$ cat config.mk
export PLATFORM = ihp-sg13g2
export DESIGN_NAME = stream_extrema_tracker
export DESIGN_NICKNAME = d
export VERILOG_FILES = /design/src/rtl/stream_extrema_tracker_pkg.sv /design/src/rtl/stream_extrema_tracker_comparator.sv /design/src/rtl/stream_extrema_tracker.sv
export SDC_FILE = /design/constraint.sdc
export NUM_CORES = 1
export LEC_CHECK = 0
export BUFFER_PORTS_ARGS = -buffer_cell sg13g2_buf_2
export CAP_MARGIN = 25
export CORE_AREA = 20 20 101 104
export DETAILED_ROUTE_END_ITERATION = 10
export DIE_AREA = 0 0 121 124
export PLACE_DENSITY = 0.94
export SYNTH_ARGS = -nofsm -noshare
export SYNTH_HDL_FRONTEND = slang
export SYNTH_SLANG_ARGS = --single-unit
$ cat constraint.sdc
create_clock -name clk -period 3.3 [get_ports clk]
set_clock_uncertainty 0.05 [all_clocks]
set_input_delay 0.33 -clock clk [delete_from_list [all_inputs] [get_ports clk]]
set_output_delay 0.33 -clock clk [all_outputs]
set_load 0.01 [all_outputs]
$ cat src/rtl/stream_extrema_tracker_pkg.sv
// Shared types and constants for the stream extrema tracker and its comparator.
package stream_extrema_tracker_pkg;

   localparam int DATA_W = 4;

   typedef enum logic {
      COLLECT = 1'b0,
      REPORT  = 1'b1
   } state_e;

endpackage

$ cat src/rtl/stream_extrema_tracker_comparator.sv
// Unsigned magnitude comparator: flags A>B, A<B and A==B.
module numerical_comparator
   import stream_extrema_tracker_pkg::*;
(
   input  logic [DATA_W-1:0] A,
   input  logic [DATA_W-1:0] B,
   output logic              Fmax,
   output logic              Fmin,
   output logic              Fequ
);

   assign Fmax = (A > B);
   assign Fmin = (A < B);
   assign Fequ = (A == B);

endmodule

$ cat src/rtl/stream_extrema_tracker.sv
// Groups a 4-bit sample stream into windows and reports max/min, their
// occurrence counts and the window length over a valid/ready handshake.
module stream_extrema_tracker
   import stream_extrema_tracker_pkg::*;
#(
   parameter  int WINDOW = 8,
   localparam int CNT_W  = $clog2(WINDOW + 1)
) (
   input  logic              clk,
   input  logic              rst_n,
   input  logic              in_valid,
   output logic              in_ready,
   input  logic [DATA_W-1:0] in_data,
   input  logic              flush,
   output logic              out_valid,
   input  logic              out_ready,
   output logic [DATA_W-1:0] out_max,
   output logic [DATA_W-1:0] out_min,
   output logic [CNT_W-1:0]  out_max_cnt,
   output logic [CNT_W-1:0]  out_min_cnt,
   output logic [CNT_W-1:0]  out_len
);

   state_e              state_q, state_d;
   logic [CNT_W-1:0]    len_q, len_d;
   logic [DATA_W-1:0]   max_q, max_d, min_q, min_d;
   logic [CNT_W-1:0]    max_cnt_q, max_cnt_d, min_cnt_q, min_cnt_d;
   logic [DATA_W-1:0]   out_max_q, out_max_d, out_min_q, out_min_d;
   logic [CNT_W-1:0]    out_max_cnt_q, out_max_cnt_d, out_min_cnt_q, out_min_cnt_d;
   logic [CNT_W-1:0]    out_len_q, out_len_d;
   logic                out_valid_q, out_valid_d;

   logic                accept;
   logic                max_gt, max_lt, max_eq;
   logic                min_gt, min_lt, min_eq;

   numerical_comparator u_cmp_max (
      .A    (in_data),
      .B    (max_q),
      .Fmax (max_gt),
      .Fmin (max_lt),
      .Fequ (max_eq)
   );

   numerical_comparator u_cmp_min (
      .A    (in_data),
      .B    (min_q),
      .Fmax (min_gt),
      .Fmin (min_lt),
      .Fequ (min_eq)
   );

   assign in_ready = (state_q == COLLECT);
   assign accept   = in_valid && in_ready;

   always_comb begin
      state_d       = state_q;
      len_d         = len_q;
      max_d         = max_q;
      min_d         = min_q;
      max_cnt_d     = max_cnt_q;
      min_cnt_d     = min_cnt_q;
      out_max_d     = out_max_q;
      out_min_d     = out_min_q;
      out_max_cnt_d = out_max_cnt_q;
      out_min_cnt_d = out_min_cnt_q;
      out_len_d     = out_len_q;
      out_valid_d   = out_valid_q;

      case (state_q)
         COLLECT: begin
            if (accept) begin
               if (len_q == '0) begin
                  max_d     = in_data;
                  min_d     = in_data;
                  max_cnt_d = CNT_W'(1);
                  min_cnt_d = CNT_W'(1);
               end else begin
                  case ({max_gt, max_eq, max_lt})
                     3'b100: begin
                        max_d     = in_data;
                        max_cnt_d = CNT_W'(1);
                     end
                     3'b010:  max_cnt_d = max_cnt_q + CNT_W'(1);
                     default: ;
                  endcase
                  case ({min_lt, min_eq, min_gt})
                     3'b100: begin
                        min_d     = in_data;
                        min_cnt_d = CNT_W'(1);
                     end
                     3'b010:  min_cnt_d = min_cnt_q + CNT_W'(1);
                     default: ;
                  endcase
               end
               len_d = len_q + CNT_W'(1);
            end
            // Closing snapshot uses the working values already updated with this cycle's sample.
            if ((accept && (len_q == CNT_W'(WINDOW - 1))) ||
                (flush && ((len_q != '0) || accept))) begin
               out_max_d     = max_d;
               out_min_d     = min_d;
               out_max_cnt_d = max_cnt_d;
               out_min_cnt_d = min_cnt_d;
               out_len_d     = len_d;
               out_valid_d   = 1'b1;
               state_d       = REPORT;
            end
         end
         REPORT: begin
            if (out_ready) begin
               out_valid_d = 1'b0;
               len_d       = '0;
               state_d     = COLLECT;
            end
         end
         default: state_d = COLLECT;
      endcase
   end

   always_ff @(posedge clk or negedge rst_n) begin
      if (!rst_n) begin
         state_q       <= COLLECT;
         len_q         <= '0;
         max_q         <= '0;
         min_q         <= '0;
         max_cnt_q     <= '0;
         min_cnt_q     <= '0;
         out_max_q     <= '0;
         out_min_q     <= '0;
         out_max_cnt_q <= '0;
         out_min_cnt_q <= '0;
         out_len_q     <= '0;
         out_valid_q   <= 1'b0;
      end else begin
         state_q       <= state_d;
         len_q         <= len_d;
         max_q         <= max_d;
         min_q         <= min_d;
         max_cnt_q     <= max_cnt_d;
         min_cnt_q     <= min_cnt_d;
         out_max_q     <= out_max_d;
         out_min_q     <= out_min_d;
         out_max_cnt_q <= out_max_cnt_d;
         out_min_cnt_q <= out_min_cnt_d;
         out_len_q     <= out_len_d;
         out_valid_q   <= out_valid_d;
      end
   end

   assign out_valid   = out_valid_q;
   assign out_max     = out_max_q;
   assign out_min     = out_min_q;
   assign out_max_cnt = out_max_cnt_q;
   assign out_min_cnt = out_min_cnt_q;
   assign out_len     = out_len_q;

endmodule

$ cat ihp-sg13g2_excerpts/config.mk
# Some lines of ihp-sg13g2/config.mk
# A value set with ?= is a default, which the design's own settings replace.
export DONT_USE_CELLS += \
sg13g2_lgcp_1 \
sg13g2_sighold \
sg13g2_slgcp_1 \
sg13g2_dfrbp_2
export CORE_MARGIN ?= 17.5
export PLACE_DENSITY ?= 0.65
export MIN_ROUTING_LAYER    ?= Metal2
export MAX_ROUTING_LAYER    ?= Metal5
$ cat ihp-sg13g2_excerpts/tech.lef
# Some lines of ihp-sg13g2/lef/sg13g2_tech.lef
LAYER Metal1
  TYPE ROUTING ;
  DIRECTION HORIZONTAL ;
  PITCH 0.42 ;
  WIDTH 0.16 ;
END Metal1
LAYER Metal2
  TYPE ROUTING ;
  DIRECTION VERTICAL ;
  PITCH 0.48 ;
  WIDTH 0.20 ;
END Metal2
LAYER Metal3
  TYPE ROUTING ;
  DIRECTION HORIZONTAL ;
  PITCH 0.42 ;
  WIDTH 0.20 ;
END Metal3
LAYER Metal4
  TYPE ROUTING ;
  DIRECTION VERTICAL ;
  PITCH 0.48 ;
  WIDTH 0.20 ;
END Metal4
LAYER Metal5
  TYPE ROUTING ;
  DIRECTION HORIZONTAL ;
  PITCH 0.42 ;
  WIDTH 0.20 ;
END Metal5
# Some lines of ihp-sg13g2/lef/sg13g2_stdcell.lef
SITE CoreSite
  CLASS CORE ;
  SIZE 0.48 BY 3.78 ;
END CoreSite
$ cat ihp-sg13g2_excerpts/setRC.tcl
# Some lines of ihp-sg13g2/setRC.tcl
# kohm/um and pF/um, for estimates until the routed wires are extracted.
set_layer_rc -layer Metal2 -resistance 2.53519E-03 -capacitance 1.69121E-04
set_layer_rc -layer Metal3 -resistance 1.54329E-03 -capacitance 1.82832E-04
set_layer_rc -layer Metal4 -resistance 6.31424E-04 -capacitance 1.66454E-04
set_layer_rc -layer Metal5 -resistance 6.84051E-04 -capacitance 8.57431E-05
set_wire_rc -signal -resistance 2.07259E-03 -capacitance 1.73072E-04
set_wire_rc -clock -resistance 2.48603E-03 -capacitance 1.44812E-04
$ cat ihp-sg13g2_excerpts/cells.lib
/* Parts of the Liberty data used for synthesis and timing (excerpt, values as in the source).
   Cells: for some kinds of gate, the type with the most total area after synthesis of run 1. Some
   cells of the worst setup path after layout of run 1 are included. Some of that path's arcs have
   their delay table, in full. Where several tables fit an arc's edges, the slowest sets its delay;
   tables that set no delay on this path are left out. The other tables are samples, cut to their
   first index points. Everything else is left out. */
/* ihp-sg13g2/lib/sg13g2_stdcell_typ_1p20V_25C.lib */
library (sg13g2_stdcell_typ_1p20V_25C) {
  delay_model : table_lookup;
  capacitive_load_unit (1,pf);
  leakage_power_unit : "1pW";
  time_unit : "1ns";
  voltage_unit : "1V";
  input_threshold_pct_fall : 50;
  input_threshold_pct_rise : 50;
  nom_temperature : 25;
  nom_voltage : 1.2;
  output_threshold_pct_fall : 50;
  output_threshold_pct_rise : 50;
  slew_lower_threshold_pct_fall : 20;
  slew_lower_threshold_pct_rise : 20;
  slew_upper_threshold_pct_fall : 80;
  slew_upper_threshold_pct_rise : 80;
  operating_conditions (sg13g2_stdcell_typ_1p20V_25C) {
    process : 1;
    temperature : 25;
    voltage : 1.2;
  }
  power_lut_template (POWER_7x7ds1) {
    variable_1 : input_transition_time;
    variable_2 : total_output_net_capacitance;
  }
  lu_table_template (TIMING_DELAY_7x7ds1) {
    variable_1 : input_net_transition;
    variable_2 : total_output_net_capacitance;
  }
  power_lut_template (passive_POWER_7x1ds1) {
    variable_1 : input_transition_time;
  }
  cell (sg13g2_dfrbpq_1) {
    area : 48.9888;
    cell_leakage_power : 510.516;
    pin (Q) {
      direction : "output";
      function : "IQ";
    }
    pin (CLK) {
      direction : "input";
      capacitance : 0.00276968;
      rise_capacitance : 0.00296935;
      fall_capacitance : 0.00253673;
      internal_power () {
        rise_power (passive_POWER_7x1ds1) {
          index_1 ("0.0186, 0.0966, 0.174");
          values ( \
            "0.0110468, 0.0106605, 0.0106869" \
          );
        }
      }
    }
    pin (D) {
      direction : "input";
      capacitance : 0.00141962;
      rise_capacitance : 0.00140953;
      fall_capacitance : 0.00142972;
    }
    pin (RESET_B) {
      direction : "input";
      capacitance : 0.00508666;
      rise_capacitance : 0.00509659;
      fall_capacitance : 0.00507838;
    }
    ff (IQ,IQN) {
      clear : "RESET_B'";
      clocked_on : "CLK";
      next_state : "D";
    }
  }
  cell (sg13g2_mux2_1) {
    area : 18.144;
    cell_leakage_power : 246.339;
    pin (X) {
      direction : "output";
      function : "(!S*A0)+(S*A1)";
      internal_power () {
        related_pin : "S";
        rise_power (POWER_7x7ds1) {
          index_1 ("0.0186, 0.0966");
          index_2 ("0.001, 0.0234");
          values ( \
            "0.00907677, 0.00945737", \
            "0.00898543, 0.00934673" \
          );
        }
      }
    }
    pin (A0) {
      direction : "input";
      capacitance : 0.00278055;
      rise_capacitance : 0.00282301;
      fall_capacitance : 0.00273808;
    }
    pin (A1) {
      direction : "input";
      capacitance : 0.00288461;
      rise_capacitance : 0.0029269;
      fall_capacitance : 0.00284232;
    }
    pin (S) {
      direction : "input";
      capacitance : 0.00505031;
      rise_capacitance : 0.00509659;
      fall_capacitance : 0.00500403;
    }
  }
  cell (sg13g2_mux2_2) {
    area : 19.9584;
    pin (X) {
      direction : "output";
      function : "(!S*A0)+(S*A1)";
      timing () {
        related_pin : "S";
        timing_sense : negative_unate;
        timing_type : combinational;
        when : "(A0 * !A1)";
        cell_fall (TIMING_DELAY_7x7ds1) {
          index_1 ("0.0186, 0.0966, 0.174, 0.3294, 0.6408, 1.263, 2.5074");
          index_2 ("0.001, 0.0468, 0.078, 0.1296, 0.216, 0.36, 0.6");
          values ( \
            "0.15996, 0.238554, 0.27659, 0.335951, 0.43254, 0.592519, 0.858846", \
            "0.193317, 0.272163, 0.310003, 0.369416, 0.466192, 0.626262, 0.892759", \
            "0.214624, 0.293276, 0.331283, 0.390525, 0.48729, 0.647503, 0.913652", \
            "0.245266, 0.323874, 0.36169, 0.42102, 0.517797, 0.677954, 0.944068", \
            "0.28999, 0.36845, 0.406695, 0.465923, 0.56268, 0.722743, 0.98889", \
            "0.352524, 0.431608, 0.469421, 0.528779, 0.62552, 0.785975, 1.05203", \
            "0.437078, 0.517357, 0.555379, 0.61486, 0.71183, 0.872073, 1.13843" \
          );
        }
      }
    }
    pin (A0) {
      direction : "input";
      capacitance : 0.00277208;
      rise_capacitance : 0.00281155;
      fall_capacitance : 0.0027326;
    }
    pin (A1) {
      direction : "input";
      capacitance : 0.00287527;
      rise_capacitance : 0.00291488;
      fall_capacitance : 0.00283566;
    }
    pin (S) {
      direction : "input";
      capacitance : 0.00504218;
      rise_capacitance : 0.0050886;
      fall_capacitance : 0.00499575;
    }
  }
  cell (sg13g2_nand2_1) {
    area : 7.2576;
    cell_leakage_power : 81.2456;
    pin (Y) {
      direction : "output";
      function : "!(A*B)";
    }
    pin (A) {
      direction : "input";
      capacitance : 0.00288593;
      rise_capacitance : 0.00292764;
      fall_capacitance : 0.00284422;
    }
    pin (B) {
      direction : "input";
      capacitance : 0.00297812;
      rise_capacitance : 0.00309603;
      fall_capacitance : 0.0028602;
    }
  }
  cell (sg13g2_nor4_2) {
    area : 21.7728;
    pin (Y) {
      direction : "output";
      function : "!(A+B+C+D)";
      timing () {
        related_pin : "C";
        timing_sense : negative_unate;
        timing_type : combinational;
        cell_rise (TIMING_DELAY_7x7ds1) {
          index_1 ("0.0186, 0.0966, 0.174, 0.3294, 0.6408, 1.263, 2.5074");
          index_2 ("0.001, 0.0468, 0.078, 0.1296, 0.216, 0.36, 0.6");
          values ( \
            "0.0914896, 0.366506, 0.550948, 0.855455, 1.36546, 2.2153, 3.6316", \
            "0.115165, 0.392629, 0.577629, 0.883228, 1.39341, 2.24354, 3.6603", \
            "0.13108, 0.416917, 0.602156, 0.908036, 1.41844, 2.26848, 3.6865", \
            "0.153907, 0.466131, 0.653109, 0.959166, 1.47017, 2.32141, 3.73868", \
            "0.184139, 0.555214, 0.753106, 1.06475, 1.57717, 2.42881, 3.84633", \
            "0.230443, 0.693614, 0.92144, 1.25852, 1.78741, 2.64101, 4.05772", \
            "0.308915, 0.898428, 1.17894, 1.57503, 2.16212, 3.05847, 4.48963" \
          );
        }
      }
    }
    pin (A) {
      direction : "input";
      capacitance : 0.00575888;
      rise_capacitance : 0.00569235;
      fall_capacitance : 0.0058254;
    }
    pin (B) {
      direction : "input";
      capacitance : 0.00571716;
      rise_capacitance : 0.00569981;
      fall_capacitance : 0.0057345;
    }
    pin (C) {
      direction : "input";
      capacitance : 0.00567206;
      rise_capacitance : 0.00570015;
      fall_capacitance : 0.00564397;
    }
    pin (D) {
      direction : "input";
      capacitance : 0.00553397;
      rise_capacitance : 0.00571868;
      fall_capacitance : 0.00534926;
    }
  }
  cell (sg13g2_o21ai_1) {
    area : 9.072;
    cell_leakage_power : 126.64;
    pin (Y) {
      direction : "output";
      function : "!((A1+A2)*B1)";
    }
    pin (A1) {
      direction : "input";
      capacitance : 0.00337155;
      rise_capacitance : 0.00346418;
      fall_capacitance : 0.00327892;
    }
    pin (A2) {
      direction : "input";
      capacitance : 0.0033406;
      rise_capacitance : 0.00352754;
      fall_capacitance : 0.00315366;
    }
    pin (B1) {
      direction : "input";
      capacitance : 0.00320963;
      rise_capacitance : 0.00329962;
      fall_capacitance : 0.00311964;
    }
  }
  cell (sg13g2_xnor2_1) {
    area : 14.5152;
    cell_leakage_power : 194.767;
    pin (Y) {
      direction : "output";
      function : "!(A^B)";
    }
    pin (A) {
      direction : "input";
      capacitance : 0.00562179;
      rise_capacitance : 0.00565498;
      fall_capacitance : 0.0055886;
    }
    pin (B) {
      direction : "input";
      capacitance : 0.00508831;
      rise_capacitance : 0.00510961;
      fall_capacitance : 0.00506701;
    }
  }
}
### Word-level counts from Yosys, hierarchy flattened

Cells that the tools add are included.

* input bits: 9
* register bits: 42
* output and inout port bits: 22
* logic and storage cells: 59

* reductions and logical operators: 9
* $add $sub $neg: 3
* bitwise logic cells: 1
* mux-type cells: 21
* order comparisons: 4
* equality and inequality tests: 9

Operators with widths (number)
* 4-bit 2-to-1 mux: 12
* 4-bit case mux with 2 select lines: 3
* 4-bit by 1-bit adder with 4-bit output, second input constant: 3
* 4-bit == test: 2
* 4-bit greater-than comparator: 2
* 4-bit < comparator: 2
* 3-bit by 2-bit == test with 1-bit output, second input constant: 2
* 3-bit == test, second input constant: 2
* 4-bit by 3-bit == test with 1-bit output, second input constant: 1
* 4-bit logical NOT: 1
* 1-bit 2-to-1 mux: 4
* 1-bit case mux with 2 select lines: 2
* 2-bit AND reduction: 2
* 4-bit nonzero test: 1
* 1-bit logical AND: 3
* 1-bit logical OR: 2
* 2-bit by 1-bit inequality test with 1-bit output, second input constant: 1
* 2-bit inequality test, second input constant: 1
* 1-bit inverter: 1

### Depth between registers and ports, before layout

Gate-level depths: netlist of run 1.

* depth in word-level cells: 7
* mapped depth: 9
* mapped depth without buffers: 6

### Modules after synthesis

From an unflattened synthesis of run 1, not the netlist that was laid out.

* cells, all modules: 216
* area total of the unflattened synthesis: 3980.8 um^2

Modules (own cells, without submodules)
* stream_extrema_tracker: sequential area each 2057.5 um^2, area an instance 3563.4 um^2, instances 1, cells an instance 174
* numerical_comparator: sequential area each 0.0 um^2, area an instance 208.7 um^2, instances 2, cells an instance 21

### Least setup slack after synthesis of run 1

OpenSTA, ideal clock, no wires.

* kind: input to register
* start: input port in_data[2]
* end: register out_min_q[1] (netlist: out_min[1])
* buffers on the path: 1
* library setup time: 122 ps
* arrival time: 1139 ps
* data required time: 3128 ps
* slack: 1989 ps
* stages on the path: 7
* cell sequence: xnor2_1 > nand4_1 > o21ai_1 > a221oi_1 > buf_4 > mux2_2 > mux2_1

* word-level cells in the longest chain between the ends: 5
* elaborated cells between the ends (all ways): 7
* classes of those cells: 2 x order compare; 2 x eq/ne; 3 x mux

RTL lines
* from (decl): line stream_extrema_tracker.sv:13 `input logic [DATA_W-1:0] in_data,`
* 4-bit greater-than comparator (tied with other cells): line stream_extrema_tracker_comparator.sv:12 `assign Fmax = (A > B);`
* 3-bit == test *: line stream_extrema_tracker.sv:87 `case ({min_lt, min_eq, min_gt})`
* 4-bit 2-to-1 mux *: line stream_extrema_tracker.sv:87
* 4-bit 2-to-1 mux *: line stream_extrema_tracker.sv:73 `if (len_q == '0) begin`
* 4-bit 2-to-1 mux *: line stream_extrema_tracker.sv:72 `if (accept) begin`
* to (signal assigned): line stream_extrema_tracker.sv:143 `out_min_q <= out_min_d;`
* to (decl): line stream_extrema_tracker.sv:28 `logic [DATA_W-1:0] out_max_q, out_max_d, out_min_q, out_min_d;`

Mark *: on every way between the ends. The rest lies on a longest branch, timed or not.
A chain may end at the register's enable or synchronous reset.

### Worst setup path after layout of run 1

* start: register len_q[0]
* end: register out_min_q[2] (netlist: out_min[2])

* word-level cells in the longest chain between the ends: 5
* elaborated cells between the ends (all ways): 10
* classes of those cells: 1 x eq/ne; 2 x mux; 7 x reduce/logical

RTL lines
* from (decl): line stream_extrema_tracker.sv:25 `logic [CNT_W-1:0] len_q, len_d;`
* from (signal assigned): line stream_extrema_tracker.sv:137 `len_q <= len_d;`
* 4-bit nonzero test: line stream_extrema_tracker.sv:100 `(flush && ((len_q != '0) || accept))) begin`
* 1-bit logical OR: line stream_extrema_tracker.sv:100
* 1-bit logical AND: line stream_extrema_tracker.sv:100
* 1-bit logical OR: line stream_extrema_tracker.sv:99 `if ((accept && (len_q == CNT_W'(WINDOW - 1))) ||`
* 2-bit AND reduction (no source line)

Parallel ways exist; a longest one is shown, timed or not.

### The excerpt's cells in the synthesized netlist of run 1

Instances and area
* dfrbpq_1: number 42, total area 2057.5 um^2
* mux2_1: number 15, total area 272.2 um^2
* o21ai_1: number 24, total area 217.7 um^2
* nand2_1: number 22, total area 159.7 um^2
* xnor2_1: number 9, total area 130.6 um^2
* mux2_2: number 3, total area 59.9 um^2
* nor4_2: number 1, total area 21.8 um^2
* types not in the excerpt (24): number 90, total area 899.8 um^2
* all cells: number 206, total area 3819.1 um^2

### Worst setup path after layout of run 1, arc by arc

Loads are pin plus wire capacitance. Wire resistance can move a delay away from a plain table lookup.

* kind: register to register
* clock arrival at the launching flip-flop: 0.2306 ns

Arcs
* dfrbpq_1: pins CLK to Q, transitions rise to fall, input wire delay 0.0000 ns, input transition 0.0441 ns, load 0.0220 pF, cell delay 0.2180 ns, output arrival 0.4486 ns
* buf_1: pins A to X, transitions fall to fall, input wire delay 0.0001 ns, input transition 0.0751 ns, load 0.0203 pF, cell delay 0.1248 ns, output arrival 0.5734 ns
* nor4_2: pins C to Y, transitions fall to rise, input wire delay 0.0001 ns, input transition 0.0715 ns, load 0.0337 pF, cell delay 0.3048 ns, output arrival 0.8783 ns
* a21oi_1: pins B1 to Y, transitions rise to fall, input wire delay 0.0004 ns, input transition 0.3318 ns, load 0.0040 pF, cell delay 0.0889 ns, output arrival 0.9677 ns
* a221oi_1: pins B2 to Y, transitions fall to rise, input wire delay 0.0000 ns, input transition 0.0854 ns, load 0.0339 pF, cell delay 0.4255 ns, output arrival 1.3932 ns
* mux2_2: pins S to X, transitions rise to fall, input wire delay 0.0004 ns, input transition 0.4719 ns, load 0.0072 pF, cell delay 0.2763 ns, output arrival 1.6699 ns
* mux2_1: pins A1 to X, transitions fall to fall, input wire delay 0.0000 ns, input transition 0.0468 ns, load 0.0032 pF, cell delay 0.1157 ns, output arrival 1.7856 ns

* arrival time: 1.7857 ns
* data required time: 3.3662 ns
* slack: 1.5805 ns

==> results of run 1 <==
==> placed cells by master, fill, tap and decap left out <==
master    count
o21ai_1      24
nor4_1        1
mux2_2        3
or4_1         1
nand2_2       1
nand2b_1      6
inv_1        14
or3_1         2
buf_1        11
and4_1        2
nor3_1        3
a22oi_1       5
a21oi_1      11
mux2_1       15
and3_1        2
nand2_1      22
and2_1        6
nand3b_1      1
nor4_2        1
nand4_1       2
xnor2_1       9
dfrbpq_1     42
buf_4         9
xor2_1        3
or3_2         1
nand3_1       3
buf_2        30
a21o_1        6
nor2_1       13
nor2b_1       4
a221oi_1      2
==> sequential cells by signal, indices dropped and copies added (netlist names), 4 cells and up <==
| name | count |
|---|---|
| len_q | 4 |
| max_cnt_q | 4 |
| max_q | 4 |
| min_cnt_q | 4 |
| min_q | 4 |
| out_len | 4 |
| out_max | 4 |
| out_max_cnt | 4 |
| out_min | 4 |
| out_min_cnt | 4 |
==> worst max-delay path: cells and delay by family (launching register included) <==
family                 cells  cell delay (ns)
AND/OR/NAND/NOR            1             0.30
AO/OA/AOI/OAI              2             0.52
flip-flops                 1             0.22
multiplexers               2             0.40
buffers and inverters      1             0.12
==> kinds of logic after synthesis <==
logic type      Yosys count  synth area share
mux                      18            0.0869
buf+inv                  15            0.0361
compound gates           48             0.125
flops                    42             0.539
simple gates             71             0.168
xor+xnor                 12            0.0456
==> path summary, 6_finish.rpt <==
path / slack [ns] / end / cells after the start / from
max: 1.58 / out_min[2] / 6 / len_q[0]
min: 0.21 / out_valid / 2 / out_ready
max reg2reg: 1.58 / out_min[2] / 6 / len_q[0]
min reg2reg: 0.23 / out_len[1] / 2 / out_len[1]
max in group asynchronous: 2.37 / min_cnt_q[2] / 3 / rst_n
min in group asynchronous: 0.29 / len_q[1] / 1 / rst_n
==> metrics by stage <==
| step | utilization | instances | total power [W] | worst slack (ns) |
|---|---|---|---|---|
| 6_report | 0.662 | 255 | 0.00180 | 1.58 |
| 5_1_grt | 0.662 | 255 | 0.00190 | 1.45 |
| 4_1_cts | 0.662 | 255 | 0.00181 | 1.57 |
| 3_5_place_dp | 0.637 | 240 | 0.00159 | 1.49 |
| 3_3_place_gp | 0.637 | 240 | 0.00157 | 1.56 |
| 2_1_floorplan | - | 206 | 0.00143 | 1.99 |
==> power by group through the flow <==
stage	sequential [W]	combinational, W	clock, W
finish	0.00104	0.000540	0.000217
global route	0.00105	0.000599	0.000241
CTS	0.00104	0.000545	0.000222
detailed placement	0.00105	0.000542	0
global placement	0.00104	0.000526	0
floorplan	0.00104	0.000388	0
==> layout make-up <==
| class | instances | area, um^2 | share of cell area |
|---|---|---|---|
| Inverter | 8 | 43.5 | 0.0103 |
| Multi-Input combinational cell | 149 | 1620 | 0.383 |
| Clock buffer | 9 | 131 | 0.0308 |
| Sequential cell | 42 | 2060 | 0.485 |
| Timing Repair Buffer | 41 | 352 | 0.0830 |
| Clock inverter | 6 | 32.7 | 0.00770 |
==> cell usage after synthesis, drive strengths merged, types with 6 or more instances <==
library cell	n	area, um^2
a21o	6	76.2
a21oi	11	99.8
and2	6	54.4
buf	7	94.3
dfrbpq	42	2060
inv	8	43.5
mux2	18	332
nand2	23	171
nand2b	6	54.4
nor2	13	94.3
o21ai	24	218
xnor2	9	131
==> metal layers <==
layer | share of wire | up-vias | routed length (um) | track usage
Metal3 | 0.40 | 27 | 2410 | 0.0878
Metal2 | 0.58 | 682 | 3460 | 0.156
Metal1 | - | 848 | - | -
Metal4 | 0.019 | 2 | 115 | 0
Metal5 | 0.0022 | - | 13 | 0
==> metrics.txt, run 1 <==
# TYPE chip_impl_metric gauge
chip_impl_metric{name="first_iteration_detailed_routing_drc_count",unit=""} 75
chip_impl_metric{name="finalWorstPathRequiredPeriod",unit="ns"} 1.72
chip_impl_info{name="status",value="finished, final reports clean"} 1
chip_impl_metric{name="num_io_pins",unit=""} 31
chip_impl_metric{name="die_area",unit="um^2"} 15000
chip_impl_metric{name="antenna_violating_nets_post_route",unit=""} 0
chip_impl_info{name="cts_tree",value="done"} 1
chip_impl_metric{name="syn_to_final_growth",unit="%"} 11.0
chip_impl_metric{name="clkLatencyLatePin",unit="ns"} 0.23
chip_impl_metric{name="drt_pass1_iterations",unit=""} 4
chip_impl_metric{name="power_switching_share",unit=""} 0.269
chip_impl_metric{name="setup_viol",unit=""} 0
chip_impl_metric{name="total_leakage_power",unit="nW"} 157
chip_impl_metric{name="gr-total-overflow",unit=""} 0
chip_impl_metric{name="drt-vias-per-instance",unit=""} 6.11
chip_impl_metric{name="cts_hold_buf",unit=""} 0
chip_impl_metric{name="crit_path_max_incr_delay",unit="ns"} 0.43
chip_impl_metric{name="final.setup.tns",unit="ns"} 0
chip_impl_metric{name="vias_in_the_first_global_route",unit=""} 1568
chip_impl_info{name="grt_setup_unrepaired",value="false"} 1
chip_impl_metric{name="initial_core_util",unit=""} 0.597
chip_impl_metric{name="place.port_buffers",unit=""} 30
chip_impl_metric{name="grt_max_degree",unit=""} 9
chip_impl_metric{name="final_design_area_no_fill",unit="um^2"} 4240
chip_impl_metric{name="dieWidth",unit="um"} 121
chip_impl_metric{name="postCtsSetupRepairBufs",unit=""} 0
chip_impl_metric{name="avgSynthCellArea",unit="um^2"} 18.5
chip_impl_metric{name="core",unit="um^2"} 6400
chip_impl_info{name="timing.critical_path.from_type",value="flip-flop"} 1
chip_impl_metric{name="antenna_cells_inserted",unit=""} 0
chip_impl_metric{name="layout-drive-gt1-share",unit=""} 0.176
chip_impl_metric{name="cell_internal_power",unit="W"} 0.00131
chip_impl_metric{name="route.detailed.wl_per_inst",unit="um"} 23.5
chip_impl_metric{name="power.combinational.fraction",unit=""} 0.301
chip_impl_metric{name="clk_pin_slew",unit="ns"} 0.04
chip_impl_metric{name="cts.repair.resized",unit=""} 0
chip_impl_metric{name="total_wirelength_of_the_detailed_routed_design",unit="um"} 6000
chip_impl_metric{name="worst-endpoint-arrival",unit="ns"} 1.79
chip_impl_metric{name="numCtsBuffers",unit=""} 9
chip_impl_metric{name="yosys_warnings",unit=""} 1
chip_impl_metric{name="p_switching",unit="W"} 0.000484
chip_impl_metric{name="synth_nets",unit=""} 215
chip_impl_info{name="cells_along_the_critical_path",value="buf_1 -> nor4_2 -> a21oi_1 -> a221oi_1 -> mux2_2 -> mux2_1"} 1
chip_impl_metric{name="post_dp_cell_area",unit="um^2"} 4080
chip_impl_metric{name="total_via_count_in_the_routed_design",unit=""} 1559
chip_impl_metric{name="final-max-slew-violation-count",unit=""} 0
chip_impl_metric{name="fp.dieH",unit="um"} 124
chip_impl_metric{name="cellPowerDensity",unit="nW/um^2"} 423
chip_impl_metric{name="syn_area",unit="um^2"} 3820
chip_impl_metric{name="globalplace.congestion",unit=""} 0.486
chip_impl_metric{name="core.rowCount",unit=""} 21
chip_impl_metric{name="share_clk_of_total_power",unit=""} 0.121
chip_impl_metric{name="synth_cells",unit=""} 206
chip_impl_metric{name="clock-sinks",unit=""} 42
chip_impl_metric{name="hpwlAfterDp",unit="um"} 4710
chip_impl_metric{name="tapCellCount",unit=""} 0
chip_impl_metric{name="clock_path_buffers",unit=""} 2
chip_impl_metric{name="maxCapViolations",unit=""} 0
chip_impl_metric{name="fin_hold_ws",unit="ns"} 0.208
chip_impl_metric{name="groute.usage.overall",unit=""} 0.0591
chip_impl_metric{name="filler_cell_count",unit=""} 318
chip_impl_metric{name="final-hold-violation-count",unit=""} 0
chip_impl_metric{name="fmaxAchievable",unit="GHz"} 0.582
chip_impl_info{name="critical_path.slowest_cell",value="a221oi_1"} 1
chip_impl_metric{name="tightest_slew",unit="ns"} 0.472
chip_impl_info{name="setup.worst_path.class",value="reg -> reg"} 1
chip_impl_info{name="setup.worst_path.end_class",value="flip-flop"} 1
chip_impl_info{name="synth_top_flop_cell",value="dfrbpq_1"} 1
chip_impl_metric{name="drcViolationCount",unit=""} 0
chip_impl_metric{name="post-route-period-util",unit=""} 0.521
chip_impl_metric{name="power.ir.vdd_worst",unit="V"} 0.00302
chip_impl_metric{name="number_of_h_tree_levels",unit=""} 3
chip_impl_metric{name="crit_fanout",unit=""} 7
chip_impl_metric{name="grt_antenna_before_repair",unit=""} 0
chip_impl_metric{name="power_frac_seq",unit=""} 0.578
chip_impl_metric{name="yosys_register_bits",unit=""} 42
chip_impl_info{name="clock_tree.root_cell",value="buf_4"} 1
chip_impl_metric{name="final_stage_net_count",unit=""} 260
chip_impl_info{name="min_path_type",value="in -> reg"} 1
chip_impl_metric{name="yosysUniqueCellTypes",unit=""} 31
chip_impl_metric{name="required",unit="ns"} 3.37
chip_impl_metric{name="synth_seq_area_share",unit=""} 0.539
chip_impl_metric{name="grt_pass1_wl",unit="um"} 9590
chip_impl_metric{name="max-slew-margin-rel",unit=""} 0.812
chip_impl_metric{name="fanout_violations",unit=""} 0
Power figures use the tool's default switching activity.
==> inputs of run 2 (changes only) <==
--- a/config.mk
+++ b/config.mk
@@ -7,10 +7,10 @@
 export LEC_CHECK = 0
 export BUFFER_PORTS_ARGS = -buffer_cell sg13g2_buf_2
 export CAP_MARGIN = 25
-export CORE_AREA = 20 20 101 104
+export CORE_AREA = 20 20 103 106
 export DETAILED_ROUTE_END_ITERATION = 10
-export DIE_AREA = 0 0 121 124
-export PLACE_DENSITY = 0.94
+export DIE_AREA = 0 0 123 126
+export PLACE_DENSITY = 0.9
 export SYNTH_ARGS = -nofsm -noshare
 export SYNTH_HDL_FRONTEND = slang
 export SYNTH_SLANG_ARGS = --single-unit
==> constraint.sdc (replaced) <==
create_clock -name clk -period 1.65 [get_ports clk]
set_clock_uncertainty 0.05 [all_clocks]
set_input_delay 0.165 -clock clk [delete_from_list [all_inputs] [get_ports clk]]
set_output_delay 0.165 -clock clk [all_outputs]
set_load 0.01 [all_outputs]
==> metrics.txt, run 2 (same netlist as run 1, synthesis figures left out) <==
# TYPE chip_impl_metric gauge
chip_impl_info{name="min-delay-start",value="out_ready"} 1
chip_impl_metric{name="dieWidth",unit="um"} 123
chip_impl_metric{name="clk_pin_slew",unit="ns"} 0.04
chip_impl_metric{name="cts_hold_buf",unit=""} 0
chip_impl_metric{name="drcViolationCount",unit=""} 0
chip_impl_metric{name="vias_in_the_first_global_route",unit=""} 1626
chip_impl_metric{name="setup_viol",unit=""} 0
chip_impl_metric{name="setup_slack",unit="ns"} 0.155
chip_impl_metric{name="final_util",unit=""} 0.624
chip_impl_metric{name="antenna_violating_nets_post_route",unit=""} 0
chip_impl_metric{name="total_via_count_in_the_routed_design",unit=""} 1597
chip_impl_metric{name="die_area",unit="um^2"} 15500
chip_impl_metric{name="drt_pass1_iterations",unit=""} 4
chip_impl_metric{name="core.rowCount",unit=""} 22
chip_impl_metric{name="initial_core_util",unit=""} 0.556
chip_impl_metric{name="final.setup.tns",unit="ns"} 0
chip_impl_metric{name="number_of_h_tree_levels",unit=""} 3
chip_impl_metric{name="reg2reg_depth",unit=""} 4
chip_impl_metric{name="numCtsBuffers",unit=""} 9
chip_impl_metric{name="finalWorstPathRequiredPeriod",unit="ns"} 1.49
chip_impl_info{name="most-common-layout-cells",value="42 x dfrbpq_1, 31 x buf_2, 24 x o21ai_1, 22 x nand2_1, 15 x mux2_1"} 1
chip_impl_metric{name="maxCapViolations",unit=""} 0
chip_impl_metric{name="tightest_slew",unit="ns"} 0.413
chip_impl_metric{name="crit_path_max_incr_delay",unit="ns"} 0.39
chip_impl_metric{name="post-route-period-util",unit=""} 0.906
chip_impl_metric{name="final-max-slew-violation-count",unit=""} 0
chip_impl_metric{name="gr-total-overflow",unit=""} 0
chip_impl_metric{name="antenna_cells_inserted",unit=""} 0
chip_impl_metric{name="fmaxAchievable",unit="GHz"} 0.669
chip_impl_info{name="cts_tree",value="done"} 1
chip_impl_metric{name="required",unit="ns"} 1.71
chip_impl_metric{name="num_io_pins",unit=""} 31
chip_impl_metric{name="grt_antenna_before_repair",unit=""} 0
chip_impl_info{name="status",value="finished, final reports clean"} 1
chip_impl_metric{name="clock-sinks",unit=""} 42
chip_impl_metric{name="tapCellCount",unit=""} 0
chip_impl_metric{name="final-hold-violation-count",unit=""} 0
chip_impl_info{name="min_path_type",value="in -> reg"} 1
chip_impl_metric{name="syn_to_final_growth",unit="%"} 12.3
chip_impl_info{name="timing.critical_path.from_type",value="flip-flop"} 1
chip_impl_info{name="grt_setup_unrepaired",value="false"} 1
chip_impl_info{name="critical_path.slowest_cell",value="a221oi_1"} 1
chip_impl_metric{name="cts.repair.resized",unit=""} 0
chip_impl_metric{name="hpwlAfterDp",unit="um"} 4620
chip_impl_metric{name="globalplace.congestion",unit=""} 0.476
chip_impl_metric{name="final_stage_net_count",unit=""} 264
chip_impl_metric{name="fanout_violations",unit=""} 0
chip_impl_metric{name="grt_max_degree",unit=""} 9
chip_impl_metric{name="hold_crit_depth",unit=""} 2
chip_impl_metric{name="core",unit="um^2"} 6870
chip_impl_metric{name="groute.usage.overall",unit=""} 0.0573
chip_impl_metric{name="first_iteration_detailed_routing_drc_count",unit=""} 91
chip_impl_metric{name="crit_fanout",unit=""} 7
chip_impl_info{name="setup.worst_path.end_class",value="flip-flop"} 1
chip_impl_metric{name="power.ir.vdd_worst",unit="V"} 0.00569
chip_impl_metric{name="clkLatencyLatePin",unit="ns"} 0.23
chip_impl_metric{name="cellPowerDensity",unit="nW/um^2"} 843
chip_impl_metric{name="grt_pass1_wl",unit="um"} 9780
chip_impl_info{name="setup.worst_path.class",value="reg -> reg"} 1
chip_impl_metric{name="total_leakage_power",unit="nW"} 185
chip_impl_info{name="cells_along_the_critical_path",value="or4_1 -> a221oi_1 -> mux2_2 -> mux2_1"} 1
chip_impl_metric{name="max-slew-margin-rel",unit=""} 0.835
chip_impl_metric{name="place.detailed.instances",unit=""} 244
chip_impl_metric{name="layout-drive-gt1-share",unit=""} 0.181
chip_impl_metric{name="setup.reg_to_reg.worst_slack",unit="ns"} 0.16
chip_impl_metric{name="clock_path_buffers",unit=""} 2
chip_impl_metric{name="fp.dieH",unit="um"} 126
chip_impl_info{name="reg2reg_to",value="out_min[2]"} 1
chip_impl_info{name="clock_tree.root_cell",value="buf_4"} 1
chip_impl_metric{name="place.port_buffers",unit=""} 30
chip_impl_metric{name="worst-endpoint-arrival",unit="ns"} 1.56
chip_impl_metric{name="dp_worst_setup_slack",unit="ns"} 0.178
chip_impl_metric{name="drt-vias-per-instance",unit=""} 6.17
chip_impl_metric{name="final_cells",unit=""} 259
chip_impl_info{name="final_common_cell",value="dfrbpq_1"} 1
chip_impl_info{name="worst_hold_path.endpoint",value="out_valid"} 1
chip_impl_metric{name="total_wirelength_of_the_detailed_routed_design",unit="um"} 6000
chip_impl_metric{name="postCtsSetupRepairBufs",unit=""} 0
chip_impl_metric{name="route.detailed.wl_per_inst",unit="um"} 23.2
chip_impl_info{name="r2r-start",value="len_q[2]"} 1
-- run 2: cell types whose count changed in the layout (fill, tap and decap cells not counted), sizes merged --
| cell | change |
|---|---|
| buf | +4 |
-- run 2: stage by stage --
step	total power, W	area (um^2)	hold WS (ns)
2_1_floorplan	0.00286	3820	0.194
5_1_grt	0.00381	4290	0.0196
3_3_place_gp	0.00316	4120	0.222
3_5_place_dp	0.00320	4120	0.225
6_report	0.00361	4290	0.0435
4_1_cts	0.00364	4290	0.0270
-- run 2: layer usage --
layer / wire length [um] / vias to the layer above / GRT usage / part of all wire
Metal1: - / 855 / - / -
Metal2: 3350 / 705 / 0.156 / 0.56
Metal3: 2420 / 35 / 0.0836 / 0.40
Metal4: 217 / 2 / 0 / 0.036
Metal5: 13 / - / 0 / 0.0022
-- run 2: worst max-delay path by stage --
stage,endpoint,slack (ns),start,cells past startpoint
after detailed placement,out_min[2],0.18,in_data[2],7
after global routing,out_min_cnt[3],0.09,len_q[2],5
after global placement,out_min[1],0.21,in_data[2],7
after CTS,out_min[2],0.17,len_q[2],4
final,out_min[2],0.16,len_q[2],4
after floorplan,out_min[1],0.37,len_q[0],7
-- run 2: final cells by class --
type	instances	area (um^2)
multi-input combinational	149	1620
clock inverter	6	32.7
sequential	42	2060
fill	350	2580
clock buffer	9	131
inverter	8	43.5
timing repair buffer	45	399
-- run 2: power breakdown --
part | internal (W) | total [W] | switching, W
Clock | 0.000211 | 0.000436 | 0.000225
Sequential | 0.00189 | 0.00208 | 0.000186
Combinational | 0.000546 | 0.00110 | 0.000556
-- run 2: critical path: cells and delay by family (launching register included) --
kind	cells	cell delay, ns
flip-flops	1	0.24
multiplexers	2	0.38
AND/OR/NAND/NOR	1	0.31
AO/OA/AOI/OAI	1	0.39
==> inputs of run 3 (changes only) <==
--- a/config.mk
+++ b/config.mk
@@ -7,10 +7,11 @@
 export LEC_CHECK = 0
 export BUFFER_PORTS_ARGS = -buffer_cell sg13g2_buf_2
 export CAP_MARGIN = 25
-export CORE_AREA = 20 20 103 106
+export CORE_AREA = 20 20 115 118
+export CTS_CLUSTER_DIAMETER = 100
 export DETAILED_ROUTE_END_ITERATION = 10
-export DIE_AREA = 0 0 123 126
-export PLACE_DENSITY = 0.9
+export DIE_AREA = 0 0 135 138
+export PLACE_DENSITY = 0.74
 export SYNTH_ARGS = -nofsm -noshare
 export SYNTH_HDL_FRONTEND = slang
 export SYNTH_SLANG_ARGS = --single-unit
==> constraint.sdc (replaced) <==
create_clock -name clk -period 1.4 [get_ports clk]
set_clock_uncertainty 0.05 [all_clocks]
set_input_delay 0.14 -clock clk [delete_from_list [all_inputs] [get_ports clk]]
set_output_delay 0.14 -clock clk [all_outputs]
set_load 0.01 [all_outputs]
==> metrics.txt, run 3 (same netlist as run 1, synthesis figures left out) <==
# TYPE chip_impl_metric gauge
chip_impl_info{name="status",value="finished, final reports clean"} 1
chip_impl_metric{name="drt-vias-per-instance",unit=""} 6.00
chip_impl_metric{name="crit_fanout",unit=""} 5
chip_impl_metric{name="total_wirelength_of_the_detailed_routed_design",unit="um"} 6210
chip_impl_metric{name="fp.dieH",unit="um"} 138
chip_impl_metric{name="clk_pin_slew",unit="ns"} 0.04
chip_impl_metric{name="p_switching",unit="W"} 0.00117
chip_impl_info{name="most-common-layout-cells",value="42 x dfrbpq_1, 36 x buf_2, 24 x o21ai_1, 24 x buf_1, 22 x nand2_1"} 1
chip_impl_metric{name="reg2reg_depth",unit=""} 5
chip_impl_metric{name="power.combinational.fraction",unit=""} 0.321
chip_impl_metric{name="total_leakage_power",unit="nW"} 304
chip_impl_metric{name="tapCellCount",unit=""} 0
chip_impl_metric{name="globalplace.congestion",unit=""} 0.478
chip_impl_metric{name="die_area",unit="um^2"} 18600
chip_impl_metric{name="cellPowerDensity",unit="nW/um^2"} 987
chip_impl_info{name="setup.worst_path.end_class",value="flip-flop"} 1
chip_impl_metric{name="clock_path_buffers",unit=""} 2
chip_impl_metric{name="share_clk_of_total_power",unit=""} 0.119
chip_impl_metric{name="final_stage_net_count",unit=""} 279
chip_impl_metric{name="finalWorstPathRequiredPeriod",unit="ns"} 1.31
chip_impl_metric{name="initial_core_util",unit=""} 0.427
chip_impl_metric{name="dieWidth",unit="um"} 135
chip_impl_info{name="critical_path.startpoint",value="len_q[0]"} 1
chip_impl_info{name="worst_hold_path.endpoint",value="out_valid"} 1
chip_impl_metric{name="vias_in_the_first_global_route",unit=""} 1707
chip_impl_metric{name="required",unit="ns"} 1.46
chip_impl_metric{name="post-route-period-util",unit=""} 0.935
chip_impl_metric{name="power_frac_seq",unit=""} 0.560
chip_impl_metric{name="number_of_h_tree_levels",unit=""} 3
chip_impl_info{name="r2r-start",value="len_q[0]"} 1
chip_impl_metric{name="hold_crit_depth",unit=""} 2
chip_impl_metric{name="setup_viol",unit=""} 0
chip_impl_metric{name="place.port_buffers",unit=""} 30
chip_impl_metric{name="place.detailed.instances",unit=""} 257
chip_impl_metric{name="fmaxAchievable",unit="GHz"} 0.764
chip_impl_metric{name="setup.reg_to_reg.worst_slack",unit="ns"} 0.09
chip_impl_info{name="reg2reg_to",value="out_min[2]"} 1
chip_impl_metric{name="groute.usage.overall",unit=""} 0.0494
chip_impl_metric{name="gr-total-overflow",unit=""} 0
chip_impl_metric{name="clkLatencyLatePin",unit="ns"} 0.23
chip_impl_metric{name="grt_antenna_before_repair",unit=""} 0
chip_impl_metric{name="final-hold-violation-count",unit=""} 0
chip_impl_metric{name="max-slew-margin-rel",unit=""} 0.908
chip_impl_metric{name="first_iteration_detailed_routing_drc_count",unit=""} 95
chip_impl_metric{name="antenna_cells_inserted",unit=""} 0
chip_impl_metric{name="final_cells",unit=""} 274
chip_impl_metric{name="antenna_violating_nets_post_route",unit=""} 0
chip_impl_metric{name="cts_hold_buf",unit=""} 0
chip_impl_metric{name="numCtsBuffers",unit=""} 9
chip_impl_metric{name="drcViolationCount",unit=""} 0
chip_impl_metric{name="cell_internal_power",unit="W"} 0.00316
chip_impl_metric{name="final-max-slew-violation-count",unit=""} 0
chip_impl_metric{name="clock-sinks",unit=""} 42
chip_impl_metric{name="route.detailed.wl_per_inst",unit="um"} 22.7
chip_impl_metric{name="layout-drive-gt1-share",unit=""} 0.186
chip_impl_info{name="min_path_type",value="in -> reg"} 1
chip_impl_metric{name="hpwlAfterDp",unit="um"} 4820
chip_impl_metric{name="worst-endpoint-arrival",unit="ns"} 1.37
chip_impl_info{name="cts_tree",value="done"} 1
chip_impl_metric{name="core.rowCount",unit=""} 25
chip_impl_info{name="min-delay-start",value="out_ready"} 1
chip_impl_metric{name="syn_to_final_growth",unit="%"} 14.9
chip_impl_metric{name="drt_pass1_iterations",unit=""} 4
chip_impl_metric{name="grt_max_degree",unit=""} 9
chip_impl_info{name="clock_tree.root_cell",value="buf_4"} 1
chip_impl_metric{name="maxCapViolations",unit=""} 0
chip_impl_info{name="final_common_cell",value="dfrbpq_1"} 1
chip_impl_metric{name="fanout_violations",unit=""} 0
chip_impl_metric{name="num_io_pins",unit=""} 31
chip_impl_metric{name="grt_pass1_wl",unit="um"} 10100
chip_impl_metric{name="filler_cell_count",unit=""} 531
chip_impl_metric{name="core",unit="um^2"} 8940
chip_impl_metric{name="final_util",unit=""} 0.491
chip_impl_metric{name="tightest_slew",unit="ns"} 0.231
chip_impl_info{name="setup.worst_path.class",value="reg -> reg"} 1
chip_impl_metric{name="total_via_count_in_the_routed_design",unit=""} 1644
chip_impl_info{name="timing.critical_path.from_type",value="flip-flop"} 1
chip_impl_metric{name="power_switching_share",unit=""} 0.270
chip_impl_metric{name="power.ir.vdd_worst",unit="V"} 0.00817
run 3: how the worst max path moves through the flow:
stage / endpoint / slack, ns / cells past startpoint
floorplan: out_min[1] / 0.12 / 7
global placement: out_min[2] / 0.09 / 6
detailed placement: out_min[2] / 0.03 / 8
CTS: out_min[2] / 0.04 / 6
global route: out_min[1] / -0.0004 / 6
finish: out_min[2] / 0.09 / 5
run 3: layout make-up:
cell class              count  area (um^2)  area share
inverters                   8         43.5     0.00992
clock inverters             6         32.7     0.00744
multi-input cells         149         1620       0.370
repair buffers             60          501       0.114
flip-flops and latches     42         2060       0.469
clock buffers               9          131      0.0298
run 3: critical path, cell delays in order, from the launching register on:
cell      delay, ns
dfrbpq_1       0.22
or4_1          0.28
a221oi_1       0.20
buf_2          0.14
mux2_2         0.19
mux2_1         0.11
run 3: stage by stage:
| step | power [W] | setup WS (ns) | instance area, um^2 | hold slack (ns) | TNS, ns |
|---|---|---|---|---|---|
| finish | 0.00433 | 0.0904 | 4390 | 0.0371 | 0 |
| global route | 0.00459 | -0.000418 | 4390 | 0.0137 | -0.000418 |
| CTS | 0.00434 | 0.0361 | 4370 | 0.0242 | 0 |
| detailed placement | 0.00382 | 0.0257 | 4210 | 0.225 | 0 |
| global placement | 0.00379 | 0.0877 | 4210 | 0.220 | 0 |
| floorplan | 0.00338 | 0.124 | 3820 | 0.169 | 0 |
run 3: power by group through the flow:
stage / registers (W) / logic [W] / clock network (W)
6_report: 0.00243 / 0.00139 / 0.000516
5_1_grt: 0.00247 / 0.00155 / 0.000578
4_1_cts: 0.00243 / 0.00138 / 0.000531
3_5_place_dp: 0.00244 / 0.00138 / 0
3_3_place_gp: 0.00244 / 0.00135 / 0
2_1_floorplan: 0.00246 / 0.000915 / 0
run 3: layer usage:
| layer | routed length [um] | track usage | vias up | share of wire |
|---|---|---|---|---|
| Metal5 | 0 | 0 | - | 0 |
| Metal2 | 3500 | 0.128 | 742 | 0.56 |
| Metal4 | 106 | 0 | 0 | 0.017 |
| Metal3 | 2610 | 0.0754 | 21 | 0.42 |
| Metal1 | - | - | 881 | - |
run 3: what timing repair did:
| action | CTS | global route |
|---|---|---|
| setup buffers | 0 | 2 |
| endpoints found under the setup margin | 0 | 7 |
| gates resized for setup | 0 | 2 |
